**src/rtl/dn_route_loader.sv**
```systemverilog
// dn_route_loader: loads route bits for a distribution network from a beat
// stream, pulses set_en once the configuration is complete, then streams data
// vectors into the network with a one-cycle registered latency.
module dn_route_loader #(
  parameter  int unsigned N         = 64,
  parameter  int unsigned DW_DATA   = 8,
  parameter  int unsigned CFG_W     = 32,
  localparam int unsigned N_LEVELS  = 2 * $clog2(N) - 1,
  localparam int unsigned RT_BITS   = (N_LEVELS - 1) * N,
  localparam int unsigned NUM_BEATS = (RT_BITS + CFG_W - 1) / CFG_W
) (
  input  logic                   clk,
  input  logic                   reset,
  input  logic                   cfg_valid,
  output logic                   cfg_ready,
  input  logic [CFG_W-1:0]       cfg_data,
  input  logic                   cfg_last,
  input  logic                   din_valid,
  output logic                   din_ready,
  input  logic [N*DW_DATA-1:0]   din,
  input  logic                   din_last,
  output logic [RT_BITS-1:0]     route_signals,
  output logic                   set_en,
  output logic                   route_en,
  output logic [N*DW_DATA-1:0]   dn_in,
  output logic                   busy,
  output logic                   cfg_err
);

  localparam int unsigned K_W    = (NUM_BEATS > 1) ? $clog2(NUM_BEATS) : 1;
  localparam logic [K_W-1:0] K_LAST = K_W'(NUM_BEATS - 1);

  localparam logic [1:0] IDLE  = 2'd0;
  localparam logic [1:0] LOAD  = 2'd1;
  localparam logic [1:0] SET   = 2'd2;
  localparam logic [1:0] ROUTE = 2'd3;

  logic [1:0]     state;
  logic [1:0]     state_nxt;
  logic [K_W-1:0] k;
  logic [K_W-1:0] k_nxt;
  logic           err_nxt;
  logic           cfg_acc;
  logic           din_acc;
  logic [31:0]    beat_sel;

  assign cfg_acc  = cfg_valid && ((state == IDLE) || (state == LOAD));
  assign din_acc  = din_valid && (state == ROUTE);
  assign beat_sel = 32'(k);

  // Next-state, beat counter and framing-error decode
  always_comb begin
    state_nxt = state;
    k_nxt     = k;
    err_nxt   = cfg_err;
    case (state)
      IDLE, LOAD: begin
        if (cfg_acc) begin
          if (k == K_LAST) begin
            state_nxt = SET;
            k_nxt     = '0;
            if (!cfg_last) err_nxt = 1'b1;
          end else if (cfg_last) begin
            state_nxt = IDLE;
            k_nxt     = '0;
            err_nxt   = 1'b1;
          end else begin
            state_nxt = LOAD;
            k_nxt     = k + K_W'(1);
          end
        end
      end
      SET: state_nxt = ROUTE;
      ROUTE: begin
        if (din_acc && din_last) state_nxt = IDLE;
      end
      default: state_nxt = IDLE;
    endcase
  end

  // State, beat counter and sticky error registers
  always_ff @(posedge clk or negedge reset) begin
    if (!reset) begin
      state   <= IDLE;
      k       <= '0;
      cfg_err <= 1'b0;
    end else begin
      state   <= state_nxt;
      k       <= k_nxt;
      cfg_err <= err_nxt;
    end
  end

  // Handshake/status outputs registered from the next state
  always_ff @(posedge clk or negedge reset) begin
    if (!reset) begin
      cfg_ready <= 1'b1;
      din_ready <= 1'b0;
      busy      <= 1'b0;
      set_en    <= 1'b0;
    end else begin
      cfg_ready <= (state_nxt == IDLE) || (state_nxt == LOAD);
      din_ready <= (state_nxt == ROUTE);
      busy      <= (state_nxt != IDLE);
      set_en    <= (state_nxt == SET);
    end
  end

  // Route-bit store; bits of the last beat beyond RT_BITS are dropped
  always_ff @(posedge clk or negedge reset) begin
    if (!reset) begin
      route_signals <= '0;
    end else if (cfg_acc) begin
      for (int unsigned i = 0; i < RT_BITS; i++) begin
        if (32'(i / CFG_W) == beat_sel) route_signals[i] <= cfg_data[i % CFG_W];
      end
    end
  end

  // Data path: register accepted vector and pulse route_en the next cycle
  always_ff @(posedge clk or negedge reset) begin
    if (!reset) begin
      dn_in    <= '0;
      route_en <= 1'b0;
    end else begin
      route_en <= din_acc;
      if (din_acc) dn_in <= din;
    end
  end

endmodule

```
**config.mk**
```make
export PLATFORM = asap7
export DESIGN_NAME = dn_route_loader
export DESIGN_NICKNAME = d
export VERILOG_FILES = /design/src/rtl/dn_route_loader.sv
export SDC_FILE = /design/constraint.sdc
export NUM_CORES = 1
export LEC_CHECK = 0
export BUFFER_PORTS_ARGS = -buffer_cell BUFx2_ASAP7_75t_R
export CAP_MARGIN = 20
export CORE_AREA = 1 1 58.2 58.4
export CORNER = BC
export DETAILED_ROUTE_END_ITERATION = 10
export DIE_AREA = 0 0 59.2 59.4
export PLACE_DENSITY_LB_ADDON = 0.15
export SLEW_MARGIN = 20
export SYNTH_ARGS = -nofsm -noshare
export SYNTH_HDL_FRONTEND = slang
export SYNTH_SLANG_ARGS = --single-unit
```
**constraint.sdc**
```tcl
# times in ps, capacitances in fF
create_clock -name clk -period 190 [get_ports clk]
set_input_delay 38 -clock clk [delete_from_list [all_inputs] [get_ports clk]]
set_output_delay 38 -clock clk [all_outputs]
set_load 0.5 [all_outputs]
```
==> results of run 1 <==
==> layout make-up <==
type,instances,area (um2),share of cell area
multi-input combinational,2364,221.5,0.1793
tap,638,18.60,0.01506
tie,1165,50.96,0.04124
clock buffer,107,36.87,0.02984
clock inverter,18,2.041,0.001652
timing repair buffer,4989,411.2,0.3328
inverter,1169,52.81,0.04274
sequential,1165,441.6,0.3574
==> registers in the layout (all words and copies together), names as in the netlist, 2 cells and up <==
| signal | flops |
|---|---|
| k | 5 |
| state | 2 |
| dn_in | 512 |
| route_signals | 640 |
==> layer usage <==
metal  global-route usage  vias up
M1                      -    25570
M2                 0.2395    41900
M3                 0.2206     5604
M4                0.05682     1230
M5                0.03365       18
M6              0.0002978        2
M7                      0        -
==> final timing paths <==
kind                                         from                             end  slack [ps]  cells after the start
setup / recovery               state[1]$_DFF_PN0_  route_signals[472]$_DFFE_PN0P_         -48                     10
hold / removal                           din[316]          dn_in[316]$_DFFE_PN0P_           8                      6
setup reg to reg               state[1]$_DFF_PN0_  route_signals[472]$_DFFE_PN0P_         -48                     10
hold reg to reg            dn_in[290]$_DFFE_PN0P_          dn_in[290]$_DFFE_PN0P_          48                      2
max in group asynchronous                   reset          dn_in[505]$_DFFE_PN0P_          62                      6
min in group asynchronous                   reset  route_signals[255]$_DFFE_PN0P_          24                      6
==> repair_timing <==
action                                  4_1_cts  5_1_grt
hold buffers                               1819      646
setup buffers                               395       45
endpoints found under the setup margin     2295     2315
gates cloned                                 22       32
pin swaps                                    10       79
hold endpoints to repair                   1603      345
gates resized for setup                     999      254
==> critical path: stages (launching register included) <==
cell	delay [ps]
DFFASRHQNx1	43
BUFx3	20
NAND3x2	10
BUFx3	16
OR5x2	42
BUFx12f	16
BUFx6f	13
BUFx12f	12
BUFx12f	14
NAND2x2	11
OA21x2	16
==> power by group <==
group          leakage [nW]  internal, mW  switching, mW
registers               138          13.0           1.44
logic                   583          8.48           6.32
clock network          39.1          5.83           3.69
==> placed cells by master (no fill, tap or decap), types with 4 or more instances in the layout <==
cell	netlist	layout
NAND2x1	294	243
BUFx12f	15	77
INVx5	0	5
INVx4	0	4
BUFx6f	23	144
OA21x2	293	293
NOR2x2	1	8
DFFASRHQNx1	1165	1165
INVx1	1166	1063
OR5x2	0	7
TIEHIx1	1	1165
BUFx3	103	1312
AND3x1	72	68
AND2x4	0	92
BUFx8	0	13
INVx2	2	105
BUFx24	0	68
NOR2x1	260	253
BUFx2	178	3438
BUFx4	0	8
BUFx12	0	12
BUFx16f	0	15
AO21x1	865	865
AND2x2	548	456
BUFx4f	11	9
INVx3	1	5
NAND2x2	0	51
==> cells in the mapped netlist, types with 2 or more instances <==
cell type,number
INVx2,2
NAND2x1,294
AND2x2,548
NOR2x1,260
INVx1,1166
OR5x1,10
BUFx4f,11
AO21x1,865
OR4x1,3
AND5x1,3
OA21x2,293
AND3x1,72
DFFASRHQNx1,1165
OR3x1,2
BUFx3,103
BUFx2,178
AND4x1,3
BUFx12f,15
OA211x2,3
AO32x1,2
OR2x2,2
BUFx6f,23
==> cell families after synthesis <==
group                  synth area share
AOI/OAI and AO/OA                0.1447
buffers and inverters            0.1112
DFF                              0.6005
other                        0.00005947
and+or+nand+nor                  0.1436
==> results.txt, run 1 <==
Yosys reg bits: 1165
Post-DP HPWL: 25.19 mm
Worst Path Arrival: 318 ps
CTS root buf: BUFx16f
Post-Route WL: 35.46 mm
Hold/Removal Path Class: input pin to register
cell taking the most area after synthesis: DFFASRHQNx1
Final #Nets: 11480
TritonCTS Buffers: 74
DRT antenna net count: 0
cells after synthesis: 5029
Via Count: 74310
Synth area leaders: DFFASRHQNx1, AO21x1, INVx1, AND2x2, OA21x2
Main synth FF type: DFFASRHQNx1
Design Area, Final: 1236 um2
failing checks: negative setup slack
worst setup slack after layout: -48.18 ps
CORE AREA: 3270 um2
drc violations: 0
post-synth top area share: 0.6005
# rows: 212
Final min period: 238.2 ps
Hold Fails Final Rpt: 0
diodes inserted: 0
Max-slew headroom: 0.2971
maximum fanout along the worst path: 7
Die Wd: 59.20 um
first-pass GRT wire length: 45.76 mm
Max IR drop VDD: 12.09 mV
Die Ht: 59.40 um
Post-DP Area: 937.2 um2
Post-Place Worst Slack: -116.5 ps
Initial DRT Pass Iterations: 4
Util after Layout: 0.3779
Hold Worst Slack: 7.576 ps
Post-Place Cells: 8542
CTS max path bufs: 4
pin count of the biggest net entering global routing: 73
clock sink total: 1165
Worst-path clk slew: 14 ps
Pwr Density: 31400 nW/um2
RSZ-0062 raised after global routing: yes
total power: 38.80 mW
Starting Density: 0.2249
kind of critical path: register to register
critical path capture point type: register
Synth warnings: 1
pins over their slew limit: 0
M3 routed WL: 16.67 mm
Synth Area per Inst: 0.1462 um2
DRT iter0 DRCs: 1341
All-Layer GR Usage: 0.1118
number of fillers in the final layout: 15980
GP Congestion: 0.5961
number of library cell types mapped by synthesis: 28
boundary pin count: 1708
Tcrit/Tclk final: 1.254
setup violators final: 2310
async set-reset flop share out of synthesis: 1.000
H-tree depth: 3
grt total ovfl: 0
Worst setup SP type: register
mapped cell area: 735.5 um2
CP required: 270 ps
Seq/Total Area, Yosys: 0.6005
wire length per cell: 3.053 um
Routed M2 length: 12.21 mm
outcome: finished with violations
P&R area growth vs syn: 68.01%
highest clock rate: 4198 MHz
CTS tree: done
Avg Vias per Cell: 6.398
worst slew pin tran: 224.9 ps
Leak: 760.3 nW
share of layout cells above drive strength 1: 0.5597
M4 WL: 4.806 mm
clock latency on the worst-skew pair: 94 ps
vias in the first global route: 62380
die area: 3516 um2
Cell Count, Final, Fillers Out: 11620
setup TNS: -44950 ps
# port buffers: 1707
number of max-cap violations: 0
Worst Skew: 9.268 ps
Power figures use the tool's default switching activity.
==> inputs of run 2 (changes only) <==
PLACE_DENSITY = 0.56   (was default)
PLACE_DENSITY_LB_ADDON = default   (was 0.15)
==> results.txt, run 2 (synthesis results as in run 1) <==
Worst Path Arrival: 334 ps (+16 ps)
Hold Path Origin: din[202]
Die Ht: 59.40 um (unchanged)
commonest non-fill, non-tap cell in the layout: BUFx2
CP required: 274 ps (+5 ps)
crit path cell chain: OR3x4 > BUFx3 > BUFx6f > BUFx10 > AO21x1
vias in the first global route: 64740 (+3.8%)
maximum fanout along the worst path: 70 (+63)
CORE AREA: 3270 um2 (unchanged)
Leak: 743.6 nW (-2.2%)
grt total ovfl: 0 (unchanged)
worst setup slack after layout: -59.90 ps (-11.72 ps)
outcome: finished with violations
Cell Count, Final, Fillers Out: 11560 (-0.46%)
clock share of power: 0.236 (-0.009)
Initial DRT Pass Iterations: 4 (unchanged)
worst slew pin tran: 219.7 ps (-5.263 ps)
RSZ-0062 raised after global routing: yes
DRT iter0 DRCs: 1913 (+43%)
number of max-cap violations: 0 (unchanged)
biggest regs: route_signals: 640 flops, dn_in: 512 flops, k: 5 flops
number of fillers in the final layout: 13690 (-14%)
Design Area, Final: 1222 um2 (-1.1%)
Starting Density: 0.2249 (unchanged)
CTS root buf: BUFx16f
H-tree depth: 3 (unchanged)
Hold Fails Final Rpt: 0 (unchanged)
M3 routed WL: 17.47 mm (+4.8%)
Routed M2 length: 10.95 mm (-10%)
CTS max path bufs: 4 (unchanged)
setup violators final: 2314 (+0.17%)
Max Used Layer: M7
Post-DP Area: 932.5 um2 (-0.50%)
Most flops, register: route_signals
diodes inserted: 0 (unchanged)
RR Startpoint: state[1]$_DFF_PN0_
GP Congestion: 0.6325 (+6.1%)
Worst-path clk slew: 14 ps (about the same)
Post-Route WL: 37.17 mm (+4.8%)
Hold/Removal Path Class: input pin to register
Sw Pwr: 11.99 mW (+4.6%)
highest clock rate: 4002 MHz (-4.7%)
boundary pin count: 1708 (unchanged)
drc violations: 0 (unchanged)
CP max stage cell: DFFASRHQNx1
Max IR drop VDD: 12.91 mV (+6.8%)
setup TNS: -48588 ps (-3638 ps)
WP buf/inv: 3 (-3)
Avg Vias per Cell: 6.706 (+4.8%)
clock sink total: 1165 (unchanged)
Int Power: 27.36 mW (about the same)
Post-DP HPWL: 24.78 mm (-1.6%)
M4 WL: 6.294 mm (+31%)
Worst Skew: 10.86 ps (+1.590 ps)
Setup crit start: state[1]$_DFF_PN0_
pins over their slew limit: 0 (unchanged)
Reg power frac: 0.369 (-0.004)
clock latency on the worst-skew pair: 96 ps (+2 ps)
Via Count: 77530 (+4.3%)
Worst setup SP type: register
Tcrit/Tclk final: 1.315 (+0.06168)
share of layout cells above drive strength 1: 0.5553 (-0.004465)
most frequent cells in the layout: BUFx2, BUFx3, DFFASRHQNx1, TIEHIx1, INVx1
Util after Layout: 0.3738 (-0.004079)
critical path capture point type: register
Final #Nets: 11430 (-0.45%)
failing checks: negative setup slack
TritonCTS Buffers: 72 (-2.7%)
# rows: 212 (unchanged)
combinational share of power: 0.396 (+0.014)
cell family with most CP delay: buffers and inverters
P&R area growth vs syn: 66.19%
Pwr Density: 32190 nW/um2 (+2.5%)
first-pass GRT wire length: 47.66 mm (+4.1%)
Sw Ratio: 0.3047 (+0.009345)
Die Wd: 59.20 um (unchanged)
die area: 3516 um2 (unchanged)
Post-Place Cells: 8500 (-0.49%)
Post-Place Worst Slack: -59.25 ps (+57.21 ps)
wire length per cell: 3.215 um (+5.3%)
crit-path max cell delay: 46 ps (+3 ps)
Max-slew headroom: 0.3136 (+0.01645)
Largest register FFs: 640 (unchanged)
CTS tree: done
All-Layer GR Usage: 0.1162 (+0.004371)
Final min period: 249.9 ps (+11.72 ps)
pin count of the biggest net entering global routing: 71 (-2.7%)
# port buffers: 1707 (unchanged)
kind of critical path: register to register
DRT antenna net count: 0 (unchanged)
[run 2: cell count changes in the layout (fill, tap and decap cells not counted), sizes merged]
cell / before / now
INV: 1186 / 1188
BUF: 5096 / 5036
CKINVDC: 1 / 4
NAND3: 1 / 2
[run 2: worst register-to-register path: stages, from the launching register on]
cell	delay, ps
DFFASRHQNx1	46
OR3x4	43
BUFx3	33
BUFx6f	14
BUFx10	39
AO21x1	65
[run 2: layout make-up]
type | count | area [um2] | share of cell area
repair buffers | 4938 | 402.9 | 0.3296
multi-input cells | 2365 | 217.0 | 0.1775
clock buffers | 98 | 34.79 | 0.02846
flip-flops and latches | 1165 | 441.6 | 0.3613
inverters | 1169 | 52.97 | 0.04333
clock inverters | 23 | 3.528 | 0.002887
well taps | 638 | 18.60 | 0.01522
tie cells | 1165 | 50.96 | 0.04169
[run 2: final timing paths]
path | to | slack (ps) | cells after the start
max | dn_in[338]$_DFFE_PN0P_ | -60 | 5
min | dn_in[202]$_DFFE_PN0P_ | 3 | 5
max reg2reg | dn_in[338]$_DFFE_PN0P_ | -60 | 5
min reg2reg | dn_in[378]$_DFFE_PN0P_ | 48 | 2
max in group asynchronous | route_signals[414]$_DFFE_PN0P_ | 31 | 7
min in group asynchronous | route_signals[329]$_DFFE_PN0P_ | 21 | 5
[run 2: routing by layer]
| metal | track usage | vias to the layer above |
|---|---|---|
| M1 | - | 25460 |
| M2 | 0.2419 | 41740 |
| M3 | 0.2298 | 8729 |
| M4 | 0.05684 | 1568 |
| M5 | 0.04280 | 26 |
| M6 | 0.0009285 | 10 |
| M7 | 0.001494 | - |
[run 2: power by group through the flow]
stage | Clock [mW] | Combinational [mW] | Sequential (mW)
global placement | 0 | 11.4 | 14.7
detailed placement | 0 | 11.4 | 14.7
CTS | 9.29 | 14.9 | 14.4
floorplan | 0 | 5.59 | 14.5
finish | 9.27 | 15.6 | 14.5
global route | 9.54 | 16.1 | 14.6
[run 2: timing repair]
item,in CTS,in global routing
setup buffers,501,13
hold buffers,1832,552
resized for setup,1045,100
cloned,37,8
pin swaps,30,15
endpoints found under the setup margin,2303,2317
hold endpoints to repair,1880,335
[run 2: metrics by stage]
stage	hold slack [ps]	total power, mW
after floorplan	12.21	20.09
after CTS	-33.51	38.64
after global placement	47.63	26.04
final	3.472	39.35
after global routing	-0.8666	40.23
after detailed placement	46.11	26.08
==> inputs of run 3 (changes only) <==
ABC_AREA = 1   (was default)
PLACE_DENSITY = 0.61   (was 0.56)
==> results.txt, run 3 <==
Initial DRT Pass Iterations: 8 (+4)
RR Startpoint: state[0]$_DFF_PN0_
Worst setup SP type: register
post-synth top area share: 0.5032 (-0.09721)
most frequent cells after synthesis: INVx1, DFFASRHQNx1, OAI21x1
number of library cell types mapped by synthesis: 29 (+3.6%)
share of layout cells above drive strength 1: 0.4798 (-0.07540)
reg-to-reg slack, setup: -37 ps (+23 ps)
cell taking the most area after synthesis: DFFASRHQNx1
Post-DP Area: 1093 um2 (+17%)
pin count of the biggest net entering global routing: 77 (+8.5%)
# port buffers: 1707 (unchanged)
number of cells on the worst hold path: 5 (unchanged)
Cell Count, Final, Fillers Out: 12100 (+4.7%)
Hold Path Origin: din[12]
Max IR drop VDD: 13.58 mV (+5.2%)
Hold/Removal Path Class: input pin to register
Leak: 770.2 nW (+3.6%)
outcome: finished with violations
drc violations: 0 (unchanged)
Sw Pwr: 14.45 mW (+21%)
Final #Nets: 11960 (+4.7%)
failing checks: negative setup slack
DRT iter0 DRCs: 2312 (+21%)
Worst Skew: 8.632 ps (-2.226 ps)
Worst-path clk slew: 14 ps (about the same)
CORE AREA: 3270 um2 (unchanged)
die area: 3516 um2 (unchanged)
CTS max path bufs: 4 (unchanged)
DRT antenna net count: 0 (unchanged)
cells after synthesis: 5815 (+16%)
pins over their slew limit: 0 (unchanged)
Util after Layout: 0.4147 (+0.04097)
worst setup slack after layout: -36.99 ps (+22.91 ps)
Worst Path Arrival: 305 ps (-29 ps)
H-tree depth: 3 (unchanged)
wire length per cell: 3.528 um (+9.7%)
boundary pin count: 1708 (unchanged)
All-Layer GR Usage: 0.1344 (+0.01815)
mapped cell area: 877.6 um2 (+19%)
clock share of power: 0.232 (-0.004)
clock sink total: 1165 (unchanged)
diodes inserted: 0 (unchanged)
Design Area, Final: 1356 um2 (+11%)
Via Count: 87960 (+13%)
Reg power frac: 0.345 (-0.024)
CP required: 268 ps (-6 ps)
most frequent cells in the layout: BUFx2, DFFASRHQNx1, TIEHIx1, INVx1, OAI21x1
biggest regs: route_signals: 640 flops, dn_in: 512 flops, k: 5 flops
end of the worst register-to-register path: dn_in[447]$_DFFE_PN0P_
Sw Ratio: 0.3574 (+0.05271)
GP Congestion: 0.6677 (+5.6%)
Max-slew headroom: 0.6270 (+0.3134)
worst slew pin tran: 119.4 ps (-100.3 ps)
Main synth FF type: DFFASRHQNx1
Synth area leaders: DFFASRHQNx1, NAND3x1, OAI21x1, INVx1, AND3x1
# rows: 212 (unchanged)
Yosys reg bits: 1165 (unchanged)
Int Power: 25.98 mW (-5.0%)
Hold Crit Endpoint: dn_in[12]$_DFFE_PN0P_
Die Wd: 59.20 um (unchanged)
Pwr Density: 29810 nW/um2 (-7.4%)
Post-Place Cells: 9411 (+11%)
clock latency on the worst-skew pair: 94 ps (-2 ps)
Tcrit/Tclk final: 1.195 (-0.1206)
combinational share of power: 0.423 (+0.027)
critical path capture point type: register
highest clock rate: 4405 MHz (+10%)
Die Ht: 59.40 um (unchanged)
Hold Fails Final Rpt: 0 (unchanged)
Starting Density: 0.2683 (+0.04344)
Most flops, register: route_signals
RSZ-0062 raised after global routing: yes
Post-Route WL: 42.69 mm (+15%)
setup violators final: 2304 (-0.43%)
TritonCTS Buffers: 73 (+1.4%)
CTS root buf: BUFx16f
async set-reset flop share out of synthesis: 1.000 (unchanged)
maximum fanout along the worst path: 48 (-31%)
most frequent cell after synthesis: INVx1
P&R area growth vs syn: 54.56%
grt total ovfl: 0 (unchanged)
first-pass GRT wire length: 54.83 mm (+15%)
kind of critical path: register to register
number of max-cap violations: 0 (unchanged)
Hold Worst Slack: 4.028 ps (+0.5561 ps)
Avg Vias per Cell: 7.270 (+8.4%)
Final min period: 227.0 ps (-22.91 ps)
CTS tree: done
Worst R2R Path Depth: 6 (+1)
Seq/Total Area, Yosys: 0.5032 (-0.09721)
Synth Area per Inst: 0.1509 um2 (+3.2%)
Post-DP HPWL: 29.18 mm (+18%)
setup TNS: -39171 ps (+9417 ps)
Largest register FFs: 640 (unchanged)
Synth warnings: 1 (unchanged)
vias in the first global route: 73360 (+13%)
commonest non-fill, non-tap cell in the layout: BUFx2
[run 3: cell count changes in the layout (fill, tap and decap cells not counted), moves of 260 or more]
cell / change
BUFx3: -953
BUFx2: +660
OAI21x1: +645
AND2x2: -517
NAND3x1: +496
AND3x1: +477
AO21x1: -352
NAND2x2: +306
OA21x2: -260
[run 3: repair_timing]
action / in CTS / in global routing
hold buffers: 1933 / 453
gates resized for setup: 503 / 153
cloned: 62 / 26
hold endpoints to repair: 1670 / 259
endpoints found under the setup margin: 2301 / 2310
pin swaps: 113 / 102
setup buffers: 62 / 37
[run 3: worst max-delay path: stages (launching register included)]
cell	delay [ps]
DFFASRHQNx1	52
NOR2x2	21
BUFx4f	23
BUFx6f	23
BUFx12f	20
AND3x1	29
AO21x1	14
[run 3: kinds of logic after synthesis]
kind of cell / Yosys count / synth area share
AOI/OAI and AO/OA: 1198 / 0.1417
other: 1 / 0.00004984
and+or+nand+nor: 1739 / 0.2396
DFF: 1165 / 0.5032
xor gates and xnor gates: 1 / 0.0001828
buffers and inverters: 1711 / 0.1152
[run 3: worst max path at each step]
| stage | cells past startpoint | slack, ps | from | end |
|---|---|---|---|---|
| after CTS | 2 | -44 | dn_in[114]$_DFFE_PN0P_ | dn_in[114] |
| after floorplan | 8 | -12 | state[1]$_DFF_PN0_ | route_signals[64]$_DFFE_PN0P_ |
| after detailed placement | 8 | -41 | din_valid | dn_in[220]$_DFFE_PN0P_ |
| after global placement | 8 | -38 | din_valid | dn_in[218]$_DFFE_PN0P_ |
| after global routing | 7 | -46 | state[0]$_DFF_PN0_ | dn_in[233]$_DFFE_PN0P_ |
| final | 6 | -37 | state[0]$_DFF_PN0_ | dn_in[447]$_DFFE_PN0P_ |
[run 3: power groups by stage]
stage | Clock, mW | Sequential [mW] | Combinational [mW]
after floorplan | 0 | 13.9 | 7.93
after global placement | 0 | 14.0 | 14.8
after detailed placement | 0 | 14.0 | 14.9
after CTS | 9.36 | 13.9 | 16.3
after global routing | 9.63 | 14.1 | 17.7
final | 9.37 | 14.0 | 17.1
[run 3: per-layer routing]
| layer | GRT usage | vias to the layer above | routed length (um) |
|---|---|---|---|
| M7 | 0 | - | 28 |
| M6 | 0.003977 | 18 | 131 |
| M5 | 0.03788 | 60 | 2350 |
| M4 | 0.1079 | 1924 | 9593 |
| M3 | 0.2337 | 10610 | 17800 |
| M2 | 0.2893 | 47300 | 12780 |
| M1 | - | 28060 | - |
[run 3: area by class of cell]
cell class / instances / area (um2)
Clock buffer: 98 / 35.12
Clock inverter: 25 / 4.010
Fill cell: 13430 / 1914
Inverter: 1211 / 54.40
Multi-Input combinational cell: 2938 / 343.4
Sequential cell: 1165 / 441.6
Tap cell: 638 / 18.60
Tie cell: 1165 / 50.96
Timing Repair Buffer: 4860 / 408.2
[run 3: through the flow]
step	total power, mW	setup slack, ps
after global routing	41.37	-45.62
final	40.43	-36.99
after CTS	39.53	-44.19
after detailed placement	28.91	-41.14
after global placement	28.81	-38.29
after floorplan	21.78	-11.59
